<file path="config.mk">
export PLATFORM = ihp-sg13g2
export DESIGN_NAME = seq_detect_scheduler_flat
export DESIGN_NICKNAME = d
export VERILOG_FILES = /design/src/rtl/seq_det_pkg.sv /design/src/rtl/seq_detect_scheduler_if.sv /design/src/rtl/rr_arbiter.sv /design/src/rtl/seq_detect_scheduler.sv /design/src/flat_wrapper.sv
export SDC_FILE = /design/constraint.sdc
export NUM_CORES = 1
export LEC_CHECK = 0
export CAP_MARGIN = 10
export CORE_MARGIN = 17
export CORE_UTILIZATION = 62
export CTS_BUF_LIST = sg13g2_buf_16
export DETAILED_ROUTE_END_ITERATION = 16
export DONT_BUFFER_PORTS = 1
export HOLD_SLACK_MARGIN = 0.03
export PLACE_DENSITY_LB_ADDON = 0.05
export SYNTH_ARGS = -nofsm -noshare
export SYNTH_HDL_FRONTEND = slang
export SYNTH_HIERARCHICAL = 1
export SYNTH_SLANG_ARGS = --single-unit
</file>
<file path="constraint.sdc">
create_clock -name clk -period 1.9 [get_ports clk]
set_input_delay 0 -clock clk [delete_from_list [all_inputs] [get_ports clk]]
set_output_delay 0 -clock clk [all_outputs]
set_load 0.02 [all_outputs]
</file>
<file path="src/rtl/seq_det_pkg.sv">
// rtl/seq_det_pkg.sv - state encoding and next-state helpers for the shared "11" detector
package seq_det_pkg;

    localparam logic [1:0] ST_ZERO  = 2'd0;
    localparam logic [1:0] ST_ONE1  = 2'd1;
    localparam logic [1:0] ST_TWO1S = 2'd2;

    // Moore "11" detector transition; the unused code 3 recovers to ZERO
    function automatic logic [1:0] seq_det_next(input logic [1:0] state, input logic in_bit);
        logic [1:0] nxt;
        case (state)
            ST_ZERO:  nxt = in_bit ? ST_ONE1  : ST_ZERO;
            ST_ONE1:  nxt = in_bit ? ST_TWO1S : ST_ZERO;
            ST_TWO1S: nxt = in_bit ? ST_TWO1S : ST_ZERO;
            default:  nxt = ST_ZERO;
        endcase
        return nxt;
    endfunction

    function automatic logic seq_det_hit(input logic [1:0] state);
        return state == ST_TWO1S;
    endfunction

endpackage

</file>
<file path="src/rtl/seq_detect_scheduler_if.sv">
// rtl/seq_detect_scheduler_if.sv - channel request and detection report bundle
interface seq_detect_scheduler_if #(
    parameter int NUM_CH = 4,
    parameter int CH_W   = $clog2(NUM_CH),
    parameter int CNT_W  = 16
);
    logic [NUM_CH-1:0] ch_valid;
    logic [NUM_CH-1:0] ch_bit;
    logic [NUM_CH-1:0] ch_ready;
    logic [NUM_CH-1:0] ch_clear;
    logic              det_valid;
    logic [CH_W-1:0]   det_ch;
    logic [1:0]        det_state;
    logic [CNT_W-1:0]  det_count;

    // serial sources and event consumer side
    modport master (
        output ch_valid, ch_bit, ch_clear,
        input  ch_ready, det_valid, det_ch, det_state, det_count
    );

    // scheduler side
    modport slave (
        input  ch_valid, ch_bit, ch_clear,
        output ch_ready, det_valid, det_ch, det_state, det_count
    );
endinterface

</file>
<file path="src/rtl/rr_arbiter.sv">
// rtl/rr_arbiter.sv - combinational round-robin grant starting after the last winner
module rr_arbiter #(
    parameter int NUM_CH = 4,
    parameter int CH_W   = $clog2(NUM_CH)
) (
    input  logic [NUM_CH-1:0] req,
    input  logic [CH_W-1:0]   ptr,
    output logic [NUM_CH-1:0] grant,
    output logic [CH_W-1:0]   grant_idx,
    output logic              grant_any
);
    logic [CH_W-1:0] cand;

    // scan ptr+1, ptr+2, ... wrapping; the first requester wins
    always_comb begin
        grant     = '0;
        grant_idx = '0;
        grant_any = 1'b0;
        cand      = '0;
        for (int k = 1; k <= NUM_CH; k++) begin
            cand = CH_W'((int'(ptr) + k) % NUM_CH);
            if (!grant_any && req[cand]) begin
                grant_any   = 1'b1;
                grant[cand] = 1'b1;
                grant_idx   = cand;
            end
        end
    end
endmodule

</file>
<file path="src/rtl/seq_detect_scheduler.sv">
// rtl/seq_detect_scheduler.sv - one "11" detector time-shared across NUM_CH serial streams
module seq_detect_scheduler
    import seq_det_pkg::*;
#(
    parameter int NUM_CH = 4,
    parameter int CH_W   = $clog2(NUM_CH),
    parameter int CNT_W  = 16
) (
    input  logic                 clk,
    input  logic                 reset,
    seq_detect_scheduler_if.slave bus
);
    logic [CH_W-1:0]   rr_ptr;
    logic [CH_W-1:0]   grant_idx;
    logic [NUM_CH-1:0] grant;
    logic              grant_any;
    logic [1:0]        acc_state;
    logic [1:0]        ch_state      [NUM_CH];
    logic [1:0]        ch_state_next [NUM_CH];
    logic              det_valid_q;
    logic [CH_W-1:0]   det_ch_q;
    logic [1:0]        det_state_q;
    logic [CNT_W-1:0]  det_count_q;

    rr_arbiter #(
        .NUM_CH (NUM_CH),
        .CH_W   (CH_W)
    ) u_arb (
        .req       (bus.ch_valid),
        .ptr       (rr_ptr),
        .grant     (grant),
        .grant_idx (grant_idx),
        .grant_any (grant_any)
    );

    assign bus.ch_ready  = grant;
    assign bus.det_valid = det_valid_q;
    assign bus.det_ch    = det_ch_q;
    assign bus.det_state = det_state_q;
    assign bus.det_count = det_count_q;

    // new state of the granted channel; a clear on that channel overrides the bit
    always_comb begin
        acc_state = seq_det_next(ch_state[grant_idx], bus.ch_bit[grant_idx]);
        if (bus.ch_clear[grant_idx]) begin
            acc_state = ST_ZERO;
        end
    end

    // only the granted channel and cleared channels move; all others hold
    always_comb begin
        for (int j = 0; j < NUM_CH; j++) begin
            ch_state_next[j] = ch_state[j];
            if (grant_any && grant[j]) begin
                ch_state_next[j] = acc_state;
            end
            if (bus.ch_clear[j]) begin
                ch_state_next[j] = ST_ZERO;
            end
        end
    end

    // per-channel detector state storage
    always_ff @(posedge clk) begin
        for (int j = 0; j < NUM_CH; j++) begin
            if (reset) begin
                ch_state[j] <= ST_ZERO;
            end else begin
                ch_state[j] <= ch_state_next[j];
            end
        end
    end

    // pointer and detection report; report fields hold between transfers, the pulse does not
    always_ff @(posedge clk) begin
        if (reset) begin
            rr_ptr      <= CH_W'(NUM_CH - 1);
            det_valid_q <= 1'b0;
            det_ch_q    <= '0;
            det_state_q <= ST_ZERO;
        end else if (grant_any) begin
            rr_ptr      <= grant_idx;
            det_valid_q <= seq_det_hit(acc_state);
            det_ch_q    <= grant_idx;
            det_state_q <= acc_state;
        end else begin
            det_valid_q <= 1'b0;
        end
    end

    // saturating count of detection pulses, advancing on the edge that raises det_valid
    always_ff @(posedge clk) begin
        if (reset) begin
            det_count_q <= '0;
        end else if (grant_any && seq_det_hit(acc_state) && (det_count_q != '1)) begin
            det_count_q <= det_count_q + 1'b1;
        end
    end
endmodule

</file>
<file path="src/flat_wrapper.sv">
// flat-port wrapper written by rule: the top's interface ports become plain ports
module seq_detect_scheduler_flat import seq_det_pkg::*;
#(
    parameter int NUM_CH = 4,
    parameter int CH_W   = $clog2(NUM_CH),
    parameter int CNT_W  = 16
)
  (clk, reset, bus_ch_valid, bus_ch_bit, bus_ch_clear, bus_ch_ready, bus_det_valid, bus_det_ch, bus_det_state, bus_det_count);
  seq_detect_scheduler_if #(.NUM_CH(NUM_CH), .CH_W(CH_W), .CNT_W(CNT_W)) bus_i ();
  input  logic clk;
  input  logic reset;
  input wire logic [$bits(bus_i.ch_valid)-1:0] bus_ch_valid;
  input wire logic [$bits(bus_i.ch_bit)-1:0] bus_ch_bit;
  input wire logic [$bits(bus_i.ch_clear)-1:0] bus_ch_clear;
  output wire logic [$bits(bus_i.ch_ready)-1:0] bus_ch_ready;
  output wire logic [$bits(bus_i.det_valid)-1:0] bus_det_valid;
  output wire logic [$bits(bus_i.det_ch)-1:0] bus_det_ch;
  output wire logic [$bits(bus_i.det_state)-1:0] bus_det_state;
  output wire logic [$bits(bus_i.det_count)-1:0] bus_det_count;
  assign bus_i.ch_valid = bus_ch_valid;
  assign bus_i.ch_bit = bus_ch_bit;
  assign bus_i.ch_clear = bus_ch_clear;
  assign bus_ch_ready = bus_i.ch_ready;
  assign bus_det_valid = bus_i.det_valid;
  assign bus_det_ch = bus_i.det_ch;
  assign bus_det_state = bus_i.det_state;
  assign bus_det_count = bus_i.det_count;
  seq_detect_scheduler #(.NUM_CH(NUM_CH), .CH_W(CH_W), .CNT_W(CNT_W)) u_core (.clk(clk), .reset(reset), .bus(bus_i));
endmodule
</file>
<file path="ihp-sg13g2_excerpts/config.mk">
# Excerpt of ihp-sg13g2/config.mk
# A value set with ?= is a default, which the design's own settings replace.
export DONT_USE_CELLS += \
sg13g2_lgcp_1 \
sg13g2_sighold \
sg13g2_slgcp_1 \
sg13g2_dfrbp_2
export MIN_ROUTING_LAYER    ?= Metal2
export MAX_ROUTING_LAYER    ?= Metal5
</file>
<file path="ihp-sg13g2_excerpts/tech.lef">
# Excerpt of ihp-sg13g2/lef/sg13g2_tech.lef
LAYER Metal1
  TYPE ROUTING ;
  DIRECTION HORIZONTAL ;
  PITCH 0.42 ;
  WIDTH 0.16 ;
END Metal1
LAYER Metal2
  TYPE ROUTING ;
  DIRECTION VERTICAL ;
  PITCH 0.48 ;
  WIDTH 0.20 ;
END Metal2
LAYER Metal3
  TYPE ROUTING ;
  DIRECTION HORIZONTAL ;
  PITCH 0.42 ;
  WIDTH 0.20 ;
END Metal3
LAYER Metal4
  TYPE ROUTING ;
  DIRECTION VERTICAL ;
  PITCH 0.48 ;
  WIDTH 0.20 ;
END Metal4
LAYER Metal5
  TYPE ROUTING ;
  DIRECTION HORIZONTAL ;
  PITCH 0.42 ;
  WIDTH 0.20 ;
END Metal5
# Excerpt of ihp-sg13g2/lef/sg13g2_stdcell.lef
SITE CoreSite
  CLASS CORE ;
  SIZE 0.48 BY 3.78 ;
END CoreSite
</file>
<file path="ihp-sg13g2_excerpts/setRC.tcl">
# Excerpt of ihp-sg13g2/setRC.tcl
# kohm/um and pF/um, for estimates until the routed wires are extracted.
set_layer_rc -layer Metal2 -resistance 2.53519E-03 -capacitance 1.69121E-04
set_layer_rc -layer Metal3 -resistance 1.54329E-03 -capacitance 1.82832E-04
set_layer_rc -layer Metal4 -resistance 6.31424E-04 -capacitance 1.66454E-04
set_layer_rc -layer Metal5 -resistance 6.84051E-04 -capacitance 8.57431E-05
set_wire_rc -signal -resistance 2.07259E-03 -capacitance 1.73072E-04
set_wire_rc -clock -resistance 2.48603E-03 -capacitance 1.44812E-04
</file>
<file path="ihp-sg13g2_excerpts/cells.lib">
/* Parts of the Liberty data used for synthesis and timing (excerpt, values as in the source).
   Cells: for some kinds of gate, the type with the most instances after synthesis of the first run.
   It also covers part of the worst setup path after synthesis of the first run. Some of that path's
   arcs have their delay table, in full. Other cells, attributes and tables are omitted. */
/* ihp-sg13g2/lib/sg13g2_stdcell_typ_1p20V_25C.lib */
library (sg13g2_stdcell_typ_1p20V_25C) {
  delay_model : table_lookup;
  capacitive_load_unit (1,pf);
  leakage_power_unit : "1pW";
  time_unit : "1ns";
  voltage_unit : "1V";
  input_threshold_pct_fall : 50;
  input_threshold_pct_rise : 50;
  nom_temperature : 25;
  nom_voltage : 1.2;
  output_threshold_pct_fall : 50;
  output_threshold_pct_rise : 50;
  slew_lower_threshold_pct_fall : 20;
  slew_lower_threshold_pct_rise : 20;
  slew_upper_threshold_pct_fall : 80;
  slew_upper_threshold_pct_rise : 80;
  operating_conditions (sg13g2_stdcell_typ_1p20V_25C) {
    process : 1;
    temperature : 25;
    voltage : 1.2;
  }
  lu_table_template (TIMING_DELAY_7x7ds1) {
    variable_1 : input_net_transition;
    variable_2 : total_output_net_capacitance;
  }
  cell (sg13g2_buf_8) {
    area : 23.5872;
    pin (X) {
      direction : "output";
      function : "A";
      timing () {
        related_pin : "A";
        timing_sense : positive_unate;
        timing_type : combinational;
        cell_fall (TIMING_DELAY_7x7ds1) {
          index_1 ("0.0186, 0.0966, 0.174, 0.3294, 0.6408, 1.263, 2.5074");
          index_2 ("0.001, 0.1872, 0.312, 0.5184, 0.864, 1.44, 2.4");
          values ( \
            "0.0630408, 0.128584, 0.164302, 0.222447, 0.319423, 0.480942, 0.749679", \
            "0.100198, 0.166951, 0.202729, 0.260967, 0.357986, 0.519298, 0.787991", \
            "0.124937, 0.193854, 0.229647, 0.287936, 0.384826, 0.546217, 0.814808", \
            "0.160674, 0.234479, 0.270332, 0.328381, 0.425315, 0.58644, 0.855168", \
            "0.209615, 0.292884, 0.329405, 0.386781, 0.483137, 0.643491, 0.912004", \
            "0.270826, 0.368124, 0.405768, 0.465241, 0.5607, 0.720198, 0.98756", \
            "0.347584, 0.465706, 0.509064, 0.569767, 0.666411, 0.82741, 1.09411" \
          );
        }
      }
    }
    pin (A) {
      direction : "input";
      capacitance : 0.00856578;
    }
  }
  cell (sg13g2_dfrbpq_1) {
    area : 48.9888;
    cell_leakage_power : 510.516;
    pin (Q) {
      direction : "output";
      function : "IQ";
    }
    pin (CLK) {
      direction : "input";
      capacitance : 0.00276968;
    }
    pin (D) {
      direction : "input";
      capacitance : 0.00141962;
    }
    pin (RESET_B) {
      direction : "input";
      capacitance : 0.00508666;
    }
    ff (IQ,IQN) {
      clear : "RESET_B'";
      clocked_on : "CLK";
      next_state : "D";
    }
  }
  cell (sg13g2_nand2_1) {
    area : 7.2576;
    cell_leakage_power : 81.2456;
    pin (Y) {
      direction : "output";
      function : "!(A*B)";
    }
    pin (A) {
      direction : "input";
      capacitance : 0.00288593;
    }
    pin (B) {
      direction : "input";
      capacitance : 0.00297812;
    }
  }
  cell (sg13g2_nor2_1) {
    area : 7.2576;
    cell_leakage_power : 82.9235;
    pin (Y) {
      direction : "output";
      function : "!(A+B)";
    }
    pin (A) {
      direction : "input";
      capacitance : 0.00304068;
    }
    pin (B) {
      direction : "input";
      capacitance : 0.00291906;
    }
  }
  cell (sg13g2_or2_1) {
    area : 9.072;
    pin (X) {
      direction : "output";
      function : "(A+B)";
      timing () {
        related_pin : "B";
        timing_sense : positive_unate;
        timing_type : combinational;
        cell_fall (TIMING_DELAY_7x7ds1) {
          index_1 ("0.0186, 0.0966, 0.174, 0.3294, 0.6408, 1.263, 2.5074");
          index_2 ("0.001, 0.0234, 0.039, 0.0648, 0.108, 0.18, 0.3");
          values ( \
            "0.0860163, 0.150795, 0.186651, 0.244755, 0.340859, 0.500857, 0.767174", \
            "0.117977, 0.183621, 0.219802, 0.277703, 0.373874, 0.533891, 0.800031", \
            "0.140645, 0.207804, 0.244218, 0.302437, 0.398807, 0.558768, 0.825166", \
            "0.173712, 0.24389, 0.280525, 0.338969, 0.435678, 0.595908, 0.862273", \
            "0.219241, 0.296161, 0.333912, 0.39195, 0.488291, 0.648049, 0.914875", \
            "0.278542, 0.368128, 0.406942, 0.465618, 0.561354, 0.720658, 0.987016", \
            "0.355177, 0.464747, 0.507278, 0.568846, 0.667107, 0.827075, 1.09223" \
          );
        }
      }
    }
    pin (A) {
      direction : "input";
      capacitance : 0.00246875;
    }
    pin (B) {
      direction : "input";
      capacitance : 0.00229712;
    }
  }
}
</file>
Cells and area after synthesis of the first run, for the excerpt's cell types
{ "synth_cell_usage": {"columns": ["lib_cell", "n", "total_area_um2"], "rows": [
  ["dfrbpq_1", 31, 1518.7],
  ["nand2_1", 26, 188.7],
  ["nor2_1", 25, 181.4],
  ["buf_8", 3, 70.8],
  ["or2_1", 1, 9.1],
  ["types not in the excerpt (27)", 132, 1493.2],
  ["all cells", 218, 3461.8]
]} }

Worst setup path after synthesis of the first run, arc by arc
OpenSTA, ideal clock, no wires.
{ "synth_launch": {"path_type": "register -> register", "launch_clk_at_ns": 0.0000} }
{ "synth_path_arcs": {"columns": ["lib_cell", "arc", "edges", "input_slew_ns", "load_pF", "arc_delay_ns"], "rows": [
  ["dfrbpq_1", "CLK -> Q", "rise -> fall", 0.0000, 0.0189, 0.1891],
  ["buf_8", "A -> X", "fall -> fall", 0.0658, 0.0322, 0.0966],
  ["nand2_1", "A -> Y", "fall -> rise", 0.0290, 0.0031, 0.0318],
  ["a21oi_1", "A2 -> Y", "rise -> fall", 0.0249, 0.0032, 0.0552],
  ["o21ai_1", "A2 -> Y", "fall -> rise", 0.0397, 0.0278, 0.2565],
  ["mux4_1", "S0 -> X", "rise -> fall", 0.3040, 0.0086, 0.3182],
  ["xnor2_1", "A -> Y", "fall -> fall", 0.0612, 0.0051, 0.1082],
  ["or2_1", "B -> X", "fall -> fall", 0.0537, 0.0084, 0.1220],
  ["buf_8", "A -> X", "fall -> fall", 0.0441, 0.0357, 0.0875],
  ["buf_8", "A -> X", "fall -> fall", 0.0296, 0.0330, 0.0796],
  ["nor3_1", "A -> Y", "fall -> rise", 0.0282, 0.0051, 0.1163],
  ["mux2_1", "S -> X", "rise -> fall", 0.1154, 0.0014, 0.1784]
]} }
{ "synth_capture": {"arrival_time_ns": 1.6395, "required_ns": 1.7782, "path_slack_ns": 0.1387} }

==> parameters.txt, run 1 <==
Parameter                              Value

Outcome
  Run status ... finished clean

Die
  Total number of tap cells ... 0
  Die W ... 109 um
  I/O pin cnt ... 39
  Row count ... 19
  Starting density of the core ... about two thirds
  Die height ... approximately 110 um
  Area of the placeable core ... 5340 um2
  Overall die area ... between 10,000 and 15,000 um2

Timing
  Upper clock frequency limit ... about 560 MHz
  Worst max-slew margin expressed relative to the limit ... 82.2%
  RSZ-0062 raised after global routing ... no
  Fin. Hold Viols ... 0
  Final slew viol count ... 0
  Max-fanout violation count ... 0
  Crit share post-route ... approximately 95%
  Tightest hold margin ... approximately 0.13 ns
  Final period demand of the worst path ... around 1.8 ns
  Transition time of the tightest slew-check pin ... ~0.45 ns
  Max Clock Skew ... roughly 0.0027 ns
  Total setup violations reported at the end of the flow ... 0

Yosys
  Leading cell type by number of instances after synthesis ... sg13g2_dfrbpq_1
  Instance count of the mapped netlist ... ~220
  Most used standard cells in the synthesized netlist ... sg13g2_dfrbpq_1 (31), sg13g2_nand2_1 (26), sg13g2_nor2_1 (25)
  Number of warnings printed during yosys synthesis ... 5
  Post-synthesis cell type count ... 32
  Number of storage elements in the synthesis netlist ... 31
  Mean instance size in the synthesized netlist ... ~16 um2
  Dominant register cell in the synthesized netlist ... sg13g2_dfrbpq_1
  Sequential-to-total area share from yosys stat ... a little over two fifths
  Biggest area contributors in the synthesized netlist ... sg13g2_dfrbpq_1 (44%), sg13g2_mux2_1 (8.4%), sg13g2_nand2_1 (5.5%)
  Netlist Area Pre-Place ... roughly 3500 um2
  Synth top area share ... 43.9%
  Cell type with the highest aggregate area in the netlist ... sg13g2_dfrbpq_1

CTS
  Latest clock arrival within the worst-skew pair ... roughly 0.16 ns
  Maximum level of the CTS H-tree ... 3
  Clock tree from TritonCTS ... done
  Buffer depth of the longest clock path ... 2
  Clock buffers created by TritonCTS ... 9
  Clock slew at reported path FFs ... 0.02 ns
  Sink count of the clock tree ... 31
  Clock root cell ... sg13g2_buf_16

Critical path
  CP required ... between 1.5 and 2 ns
  Crit Reg-Reg Startpoint ... u_core/rr_ptr[1]
  Maximum fanout along the worst path ... 7
  Dominant cell type by count on the critical path ... sg13g2_buf_4
  Startpoint Class ... register
  Minimum setup slack among reg-to-reg paths ... 0.10 ns
  Slowest-stage cell, CP ... sg13g2_mux4_1
  Element type at the critical path end ... register
  Reg2reg path depth ... 10
  Cell type group with the largest total delay on the critical path ... multiplexers
  Worst path cell trace ... mux2_2 -> a22oi_1 -> o21ai_1 -> buf_4 -> mux4_1 -> xnor2_1 -> or2_2 -> buf_4 -> nor4_1 -> mux2_1
  Arr. time, crit path ... between 1.5 and 2 ns
  End of the worst register-to-register path ... u_core/bus.det_count[8]
  Delay of the slowest cell on the worst path ... between 0.2 and 0.25 ns
  Worst Setup Path Type ... reg -> reg
  Buffers and inverters on the worst path ... 2

Hold path
  Count of cells along the worst hold path ... 2
  Hold Crit Start ... bus_ch_valid[0]
  Worst hold path type ... in -> out
  WHS Endpoint ... bus_ch_ready[0]

GRT
  Total congestion overflow ... 0
  Antenna violations before repair ... 0
  Wire length of the first global-routing pass ... between 10,000 and 15,000 um
  Overall routing resource usage ... between 7 and 8%
  Largest net degree at the start of global routing ... 38
  Via count of the first global-routing pass ... around 1,600

Final layout
  Fraction of final layout cells sized beyond drive strength 1 ... ~8.1%
  Number of fill cells in the layout ... about 220
  Total non-filler cell area in the finished layout ... ~4200 um2
  Antenna diode count ... 0
  Area Growth Syn to Fin ... 21.6%
  Final-stage net count ... between 200 and 300

Flow run
  Maximum capacitance violations ... 0

Placed design
  Total half-perimeter wirelength after legalization and detailed placement ... roughly 4700 um
  Quantity of I/O buffers inserted on ports ... 0
  Weighted congestion reported at the end of routability-driven placement ... approximately 0.48
  Standard cell area after detailed placement ... about 3600 um2

Routing
  Mean number of vias per cell ... 6.29
  Metal3 wirelength from detailed routing ... 2730 um
  Routed len/inst ... approximately 24 um
  Post-detailed-routing wire length ... around 6500 um
  Remaining DRCs ... 0
  Number of violations reported at the end of detailed-routing iteration 0 ... 140
  Number of nets with antenna violations after routing ... 0
  Routed vias ... around 1,700
  Total routed wire length on the Metal2 layer ... 3410 um
  Wire length on Metal4 ... ~370 um
  Pre-Repair DR Iteration Count ... 4

Power and ir drop
  IR drop worst, VDD ... about 0.0033 V
  Lkg Pwr ... around 100 nW
  Power per Cell Area ... 468 nW/um2
-- worst reg2reg max path: stages, from the launching register on --
cell and delay (ns):
sg13g2_dfrbpq_2 0.21, sg13g2_mux2_2 0.15, sg13g2_a22oi_1 0.07, sg13g2_o21ai_1 0.07, sg13g2_buf_4 0.14, sg13g2_mux4_1 0.24, sg13g2_xnor2_1 0.12, sg13g2_or2_2 0.18
sg13g2_buf_4 0.11, sg13g2_nor4_1 0.19, sg13g2_mux2_1 0.20
-- layer usage --
layer / global-route usage, % / share of wire [%]
Metal2: 21.3 / 52
Metal3: 10.9 / 42
Metal4: 0.203 / 5.7
Metal5: 0 / 0.18
-- where the power goes --
group,internal [mW],switching (mW)
Combinational,0.0616,0.0731
Sequential,0.900,0.0116
Clock,0.687,0.235
-- cell type report --
cell class / count / area (um2) / area share (%)
Multi-Input combinational cell: 167 / 1770 / 42.0
Sequential cell: 31 / 1520 / 36.1
Clock buffer: 9 / 408 / 9.70
Tie cell: 31 / 225 / 5.34
Timing Repair Buffer: 21 / 223 / 5.30
Inverter: 11 / 59.9 / 1.42
Clock inverter: 1 / 5.44 / 0.129
-- state kept, by name (all words and copies together), names as in the netlist --
name and count:
u_core/bus.det_state 2, u_core/bus.det_count 16, u_core/ch_state 8, u_core/bus.det_valid 1, u_core/rr_ptr 2, u_core/bus.det_ch 2
-- metrics by stage --
stage | setup TNS [ns] | worst slack, ns | total power, mW | cells | utilization, %
2_1_floorplan | 0 | 0.139 | 1.02 | 248 | -
3_3_place_gp | 0 | 0.0736 | 1.02 | 247 | 67.7
3_5_place_dp | -0.0787 | -0.0362 | 1.03 | 247 | 67.7
4_1_cts | 0 | 0.00952 | 1.97 | 264 | 77.4
5_1_grt | 0 | 0.0118 | 2.02 | 271 | 78.8
6_report | 0 | 0.103 | 1.97 | 271 | 78.8
-- worst max-delay path by stage --
stage                      from  slack [ns]                        to  cells after the start
5_1_grt        u_core/rr_ptr[0]        0.01   u_core/bus.det_count[8]                     10
3_5_place_dp   u_core/rr_ptr[1]       -0.04   u_core/bus.det_count[3]                      9
3_3_place_gp   u_core/rr_ptr[1]        0.07  u_core/bus.det_count[12]                      9
4_1_cts        u_core/rr_ptr[1]        0.01   u_core/bus.det_count[3]                      9
2_1_floorplan  u_core/rr_ptr[1]        0.14   u_core/bus.det_count[5]                     11
6_report       u_core/rr_ptr[1]        0.10   u_core/bus.det_count[8]                     10
-- logic make-up after synthesis --
group	synth area share (%)
flops	43.9
mux	12.3
buf+inv	5.24
compound gates	8.65
other cells	0.210
simple gates	29.4
xor+xnor	0.419
-- cells in the final DEF (no fill, tap or decap), drive strengths merged, types with 6 or more instances in the layout --
| master | Yosys | layout |
|---|---|---|
| buf | 7 | 24 |
| dfrbpq | 31 | 31 |
| tiehi | 1 | 31 |
| dlygate4sd3 | 0 | 6 |
| a21oi | 13 | 13 |
| and2 | 12 | 12 |
| o21ai | 14 | 14 |
| nor2b | 13 | 13 |
| nor2 | 26 | 26 |
| inv | 11 | 12 |
| nor4 | 6 | 6 |
| nor3 | 10 | 10 |
| mux2 | 17 | 17 |
| nand2 | 28 | 28 |
-- timing repair --
item,4_1_cts,5_1_grt
setup buffers,1,1
pin swaps,1,0
endpoints found under the hold margin,30,0
hold buffers,6,0
setup endpoints to repair,6,9
gates resized for setup,0,4
No activity file was read; power rests on OpenSTA's default activity.
==> run 2: changes to the inputs <==
--- a/config.mk
+++ b/config.mk
@@ -6,13 +6,16 @@
 export NUM_CORES = 1
 export LEC_CHECK = 0
 export CAP_MARGIN = 10
+export CELL_PAD_IN_SITES_DETAIL_PLACEMENT = 1
+export CELL_PAD_IN_SITES_GLOBAL_PLACEMENT = 1
 export CORE_MARGIN = 17
-export CORE_UTILIZATION = 62
+export CORE_UTILIZATION = 49
 export CTS_BUF_LIST = sg13g2_buf_16
 export DETAILED_ROUTE_END_ITERATION = 16
 export DONT_BUFFER_PORTS = 1
 export HOLD_SLACK_MARGIN = 0.03
 export PLACE_DENSITY_LB_ADDON = 0.05
+export SETUP_SLACK_MARGIN = 0.2
 export SYNTH_ARGS = -nofsm -noshare
 export SYNTH_HDL_FRONTEND = slang
 export SYNTH_HIERARCHICAL = 1
==> run 2 against run 1 <==
Effect of this change: the flow now finishes with violations (negative setup slack); total power is 5.8% higher; critical endpoint is now u_core/bus.det_count[14]; critical path depth stayed put; non-clock buffer count is 35 higher; final area is 18% higher; clock power is 7.0% higher; sequential share of layout area is 5.4 points lower; global-route usage is 2.8 points higher; wire length is 79% higher; sequential power hardly changed.
==> parameters.txt, run 2 (synthesis gave the netlist of run 1 again) <==
Parameter                              Value

Timing
  Total setup violations reported at the end of the flow ... 1 (was 0)
  Upper clock frequency limit ... 511 MHz (was 557 MHz)
  Setup slack of the critical path after layout ... -0.0559 ns (was 0.103 ns)
  Transition time of the tightest slew-check pin ... 0.416 ns (was 0.446 ns)
  Crit share post-route ... 103% (was 94.6%)
  Max Clock Skew ... 0.00292 ns (was 0.00268 ns)
  Max-fanout violation count ... 0 (unchanged)
  Final period demand of the worst path ... 1.96 ns (was 1.80 ns)
  Final slew viol count ... 0 (unchanged)
  Worst max-slew margin expressed relative to the limit ... 83.4% (was 82.2%)
  Fin. Hold Viols ... 0 (unchanged)
  RSZ-0062 raised after global routing ... yes (was no)

Power and ir drop
  Proportion of total power due to net switching ... 18.9% (was 16.2%)
  Clock network power share ... 47.4% (was 46.9%)
  Switching pwr ... 395 uW (was 320 uW)
  Combinational share of power ... 8.7% (was 6.8%)
  Design internal power ... 1.69 mW (was 1.65 mW)
  Power per Cell Area ... 420 nW/um2 (was 468 nW/um2)
  IR drop worst, VDD ... 0.0159 V (was 0.00335 V)
  Pwr Total ... 2.08 mW (was 1.97 mW)
  Lkg Pwr ... 107 nW (was 100 nW)
  Relative contribution of sequential cells to total power ... 43.9% (was 46.3%)

CTS
  Clock tree from TritonCTS ... done (unchanged)
  Sink count of the clock tree ... 31 (unchanged)
  Latest clock arrival within the worst-skew pair ... 0.16 ns (about the same)
  Maximum level of the CTS H-tree ... 3 (unchanged)
  Clock slew at reported path FFs ... 0.02 ns (about the same)
  Buffer depth of the longest clock path ... 2 (unchanged)
  Clock buffers created by TritonCTS ... 9 (unchanged)
  Clock root cell ... sg13g2_buf_16 (unchanged)

Final layout
  Antenna diode count ... 0 (unchanged)
  Flip-flop count of the largest register after layout ... 16 (unchanged)
  Final-stage net count ... 321 (was 286)
  Most used cells in the layout excluding fill and tap cells ... sg13g2_dlygate4sd3_1 (37), sg13g2_tiehi (31), sg13g2_dfrbpq_1 (29), sg13g2_nand2_1 (25), sg13g2_nor2_1 (25) (was sg13g2_tiehi (31), sg13g2_dfrbpq_1 (30), sg13g2_nand2_1 (26), sg13g2_nor2_1 (25), sg13g2_mux2_1 (16))
  Area Growth Syn to Fin ... 43.2% (was 21.6%)
  Final standard cell count with taps included and fillers excluded ... 312 (was 271)
  Fraction of final layout cells sized beyond drive strength 1 ... 13.5% (was 8.12%)
  Most frequent standard cell in the layout excluding fill and tap cells ... sg13g2_dlygate4sd3_1 (was sg13g2_tiehi)
  Total non-filler cell area in the finished layout ... 4960 um2 (was 4210 um2)

GRT
  Total congestion overflow ... 0 (unchanged)
  Wire length of the first global-routing pass ... 15,900 um (was 10,200 um)
  Via count of the first global-routing pass ... 2,089 (was 1,617)
  Largest net degree at the start of global routing ... 40 (was 38)
  Overall routing resource usage ... 10.5% (was 7.75%)
  Antenna violations before repair ... 0 (unchanged)

Critical path
  Startpoint Class ... register (unchanged)
  Worst path cell trace ... mux2_2 -> a22oi_1 -> o21ai_1 -> buf_8 -> mux4_1 -> xnor2_1 -> buf_1 -> nor3_2 -> nand3_1 -> a221oi_1 (was mux2_2 -> a22oi_1 -> o21ai_1 -> buf_4 -> mux4_1 -> xnor2_1 -> or2_2 -> buf_4 -> nor4_1 -> mux2_1)
  Maximum fanout along the worst path ... 5 (was 7)
  Cell type group with the largest total delay on the critical path ... compound AO/OA/AOI/OAI gates (was multiplexers)
  Slowest-stage cell, CP ... sg13g2_mux4_1 (unchanged)
  Buffers and inverters on the worst path ... 2 (unchanged)
  Worst Setup Path Type ... reg -> reg (unchanged)
  Delay of the slowest cell on the worst path ... 0.23 ns (was 0.24 ns)
  CP required ... 1.88 ns (was 1.94 ns)
  Element type at the critical path end ... register (unchanged)
  Arr. time, crit path ... 1.94 ns (was 1.84 ns)

Routing
  Routed vias ... 2,168 (was 1,704)
  Number of violations reported at the end of detailed-routing iteration 0 ... 167 (was 140)
  Pre-Repair DR Iteration Count ... 4 (unchanged)
  Mean number of vias per cell ... 6.95 (was 6.29)
  Routed len/inst ... 37.3 um (was 24.1 um)
  Post-detailed-routing wire length ... 11,700 um (was 6520 um)
  Number of nets with antenna violations after routing ... 0 (unchanged)
  Remaining DRCs ... 0 (unchanged)

Die
  Die W ... 118 um (was 109 um)
  Overall die area ... 13,900 um2 (was 11,800 um2)
  Area of the placeable core ... 6630 um2 (was 5340 um2)
  Die height ... 118 um (was 109 um)
  I/O pin cnt ... 39 (unchanged)
  Row count ... 21 (was 19)
  Total number of tap cells ... 0 (unchanged)
  Starting density of the core ... 52.2% (was 64.8%)

Placed design
  Total half-perimeter wirelength after legalization and detailed placement ... 5340 um (was 4680 um)
  Setup slack after placement ... 0.0737 ns (was -0.0362 ns)
  Quantity of I/O buffers inserted on ports ... 0 (unchanged)
  Cell Count Post-Placement ... 248 (was 247)
  Standard cell area after detailed placement ... 3710 um2 (was 3620 um2)
  Weighted congestion reported at the end of routability-driven placement ... 0.488 (was 0.475)

Outcome
  Run status ... complete, but fails checks (was finished clean)
  Violations in the final reports ... negative setup slack

Hold path
  Worst hold path type ... in -> out (unchanged)

Flow run
  Maximum capacitance violations ... 0 (unchanged)
[run 2: cell types whose count changed in the layout (fill, tap and decap cells not counted), moves of 5 or more]
cell | before | now
sg13g2_dlygate4sd3_1 | 6 | 37
sg13g2_nor4_2 | 1 | 6
sg13g2_inv_1 | 12 | 17
sg13g2_nor3_1 | 9 | 3
sg13g2_nor4_1 | 5 | 0
sg13g2_nor3_2 | 1 | 7
[run 2: cell type report]
| type | instances | area, um2 |
|---|---|---|
| Clock buffer | 9 | 408 |
| Multi-Input combinational cell | 167 | 1890 |
| Sequential cell | 31 | 1520 |
| Fill cell | 397 | 1670 |
| Inverter | 11 | 61.7 |
| Clock inverter | 7 | 38.1 |
| Timing Repair Buffer | 56 | 816 |
| Tie cell | 31 | 225 |
[run 2: per-layer routing]
metal | routed length (um) | vias to the layer above | GRT usage (%)
Metal1 | - | 932 | -
Metal2 | 6170 | 1092 | 30.6
Metal3 | 4260 | 144 | 13.2
Metal4 | 1220 | 0 | 0.783
Metal5 | 0 | - | 0
[run 2: repair_timing]
action | 4_1_cts | 5_1_grt
hold buffers | 36 | 1
resized for setup | 9 | 9
pin swaps | 6 | 14
setup endpoints to repair | 17 | 27
hold endpoints to repair | 31 | 7
setup buffers | 7 | 4
[run 2: final timing paths]
kind	from	to	slack (ns)	depth (start not counted)
hold reg to reg	u_core/ch_state[3][1]	u_core/ch_state[3][1]	0.36	3
setup / recovery	u_core/rr_ptr[1]	u_core/bus.det_count[14]	-0.06	10
setup reg to reg	u_core/rr_ptr[1]	u_core/bus.det_count[14]	-0.06	10
hold / removal	bus_ch_valid[0]	bus_ch_ready[0]	0.12	2
[run 2: stage by stage]
step / util, % / TNS, ns / hold WS [ns]
after floorplan: - / 0 / 0.102
after global placement: 55.9 / 0 / 0.0699
after detailed placement: 55.9 / 0 / 0.0742
after CTS: 73.2 / 0 / -0.102
after global routing: 74.8 / -0.436 / 0.129
final: 74.8 / -0.0559 / 0.123
[run 2: power by group through the flow]
stage	logic (mW)	registers [mW]	clock network (mW)
finish	0.181	0.914	0.988
CTS	0.156	0.912	0.960
floorplan	0.106	0.915	0
global placement	0.107	0.917	0
global route	0.194	0.915	1.02
detailed placement	0.112	0.918	0
[run 2: worst register-to-register path: stages (launching register included)]
cell	delay [ns]
sg13g2_dfrbpq_2	0.21
sg13g2_mux2_2	0.20
sg13g2_a22oi_1	0.12
sg13g2_o21ai_1	0.11
sg13g2_buf_8	0.11
sg13g2_mux4_1	0.23
sg13g2_xnor2_1	0.12
sg13g2_buf_1	0.11
sg13g2_nor3_2	0.22
sg13g2_nand3_1	0.14
sg13g2_a221oi_1	0.22
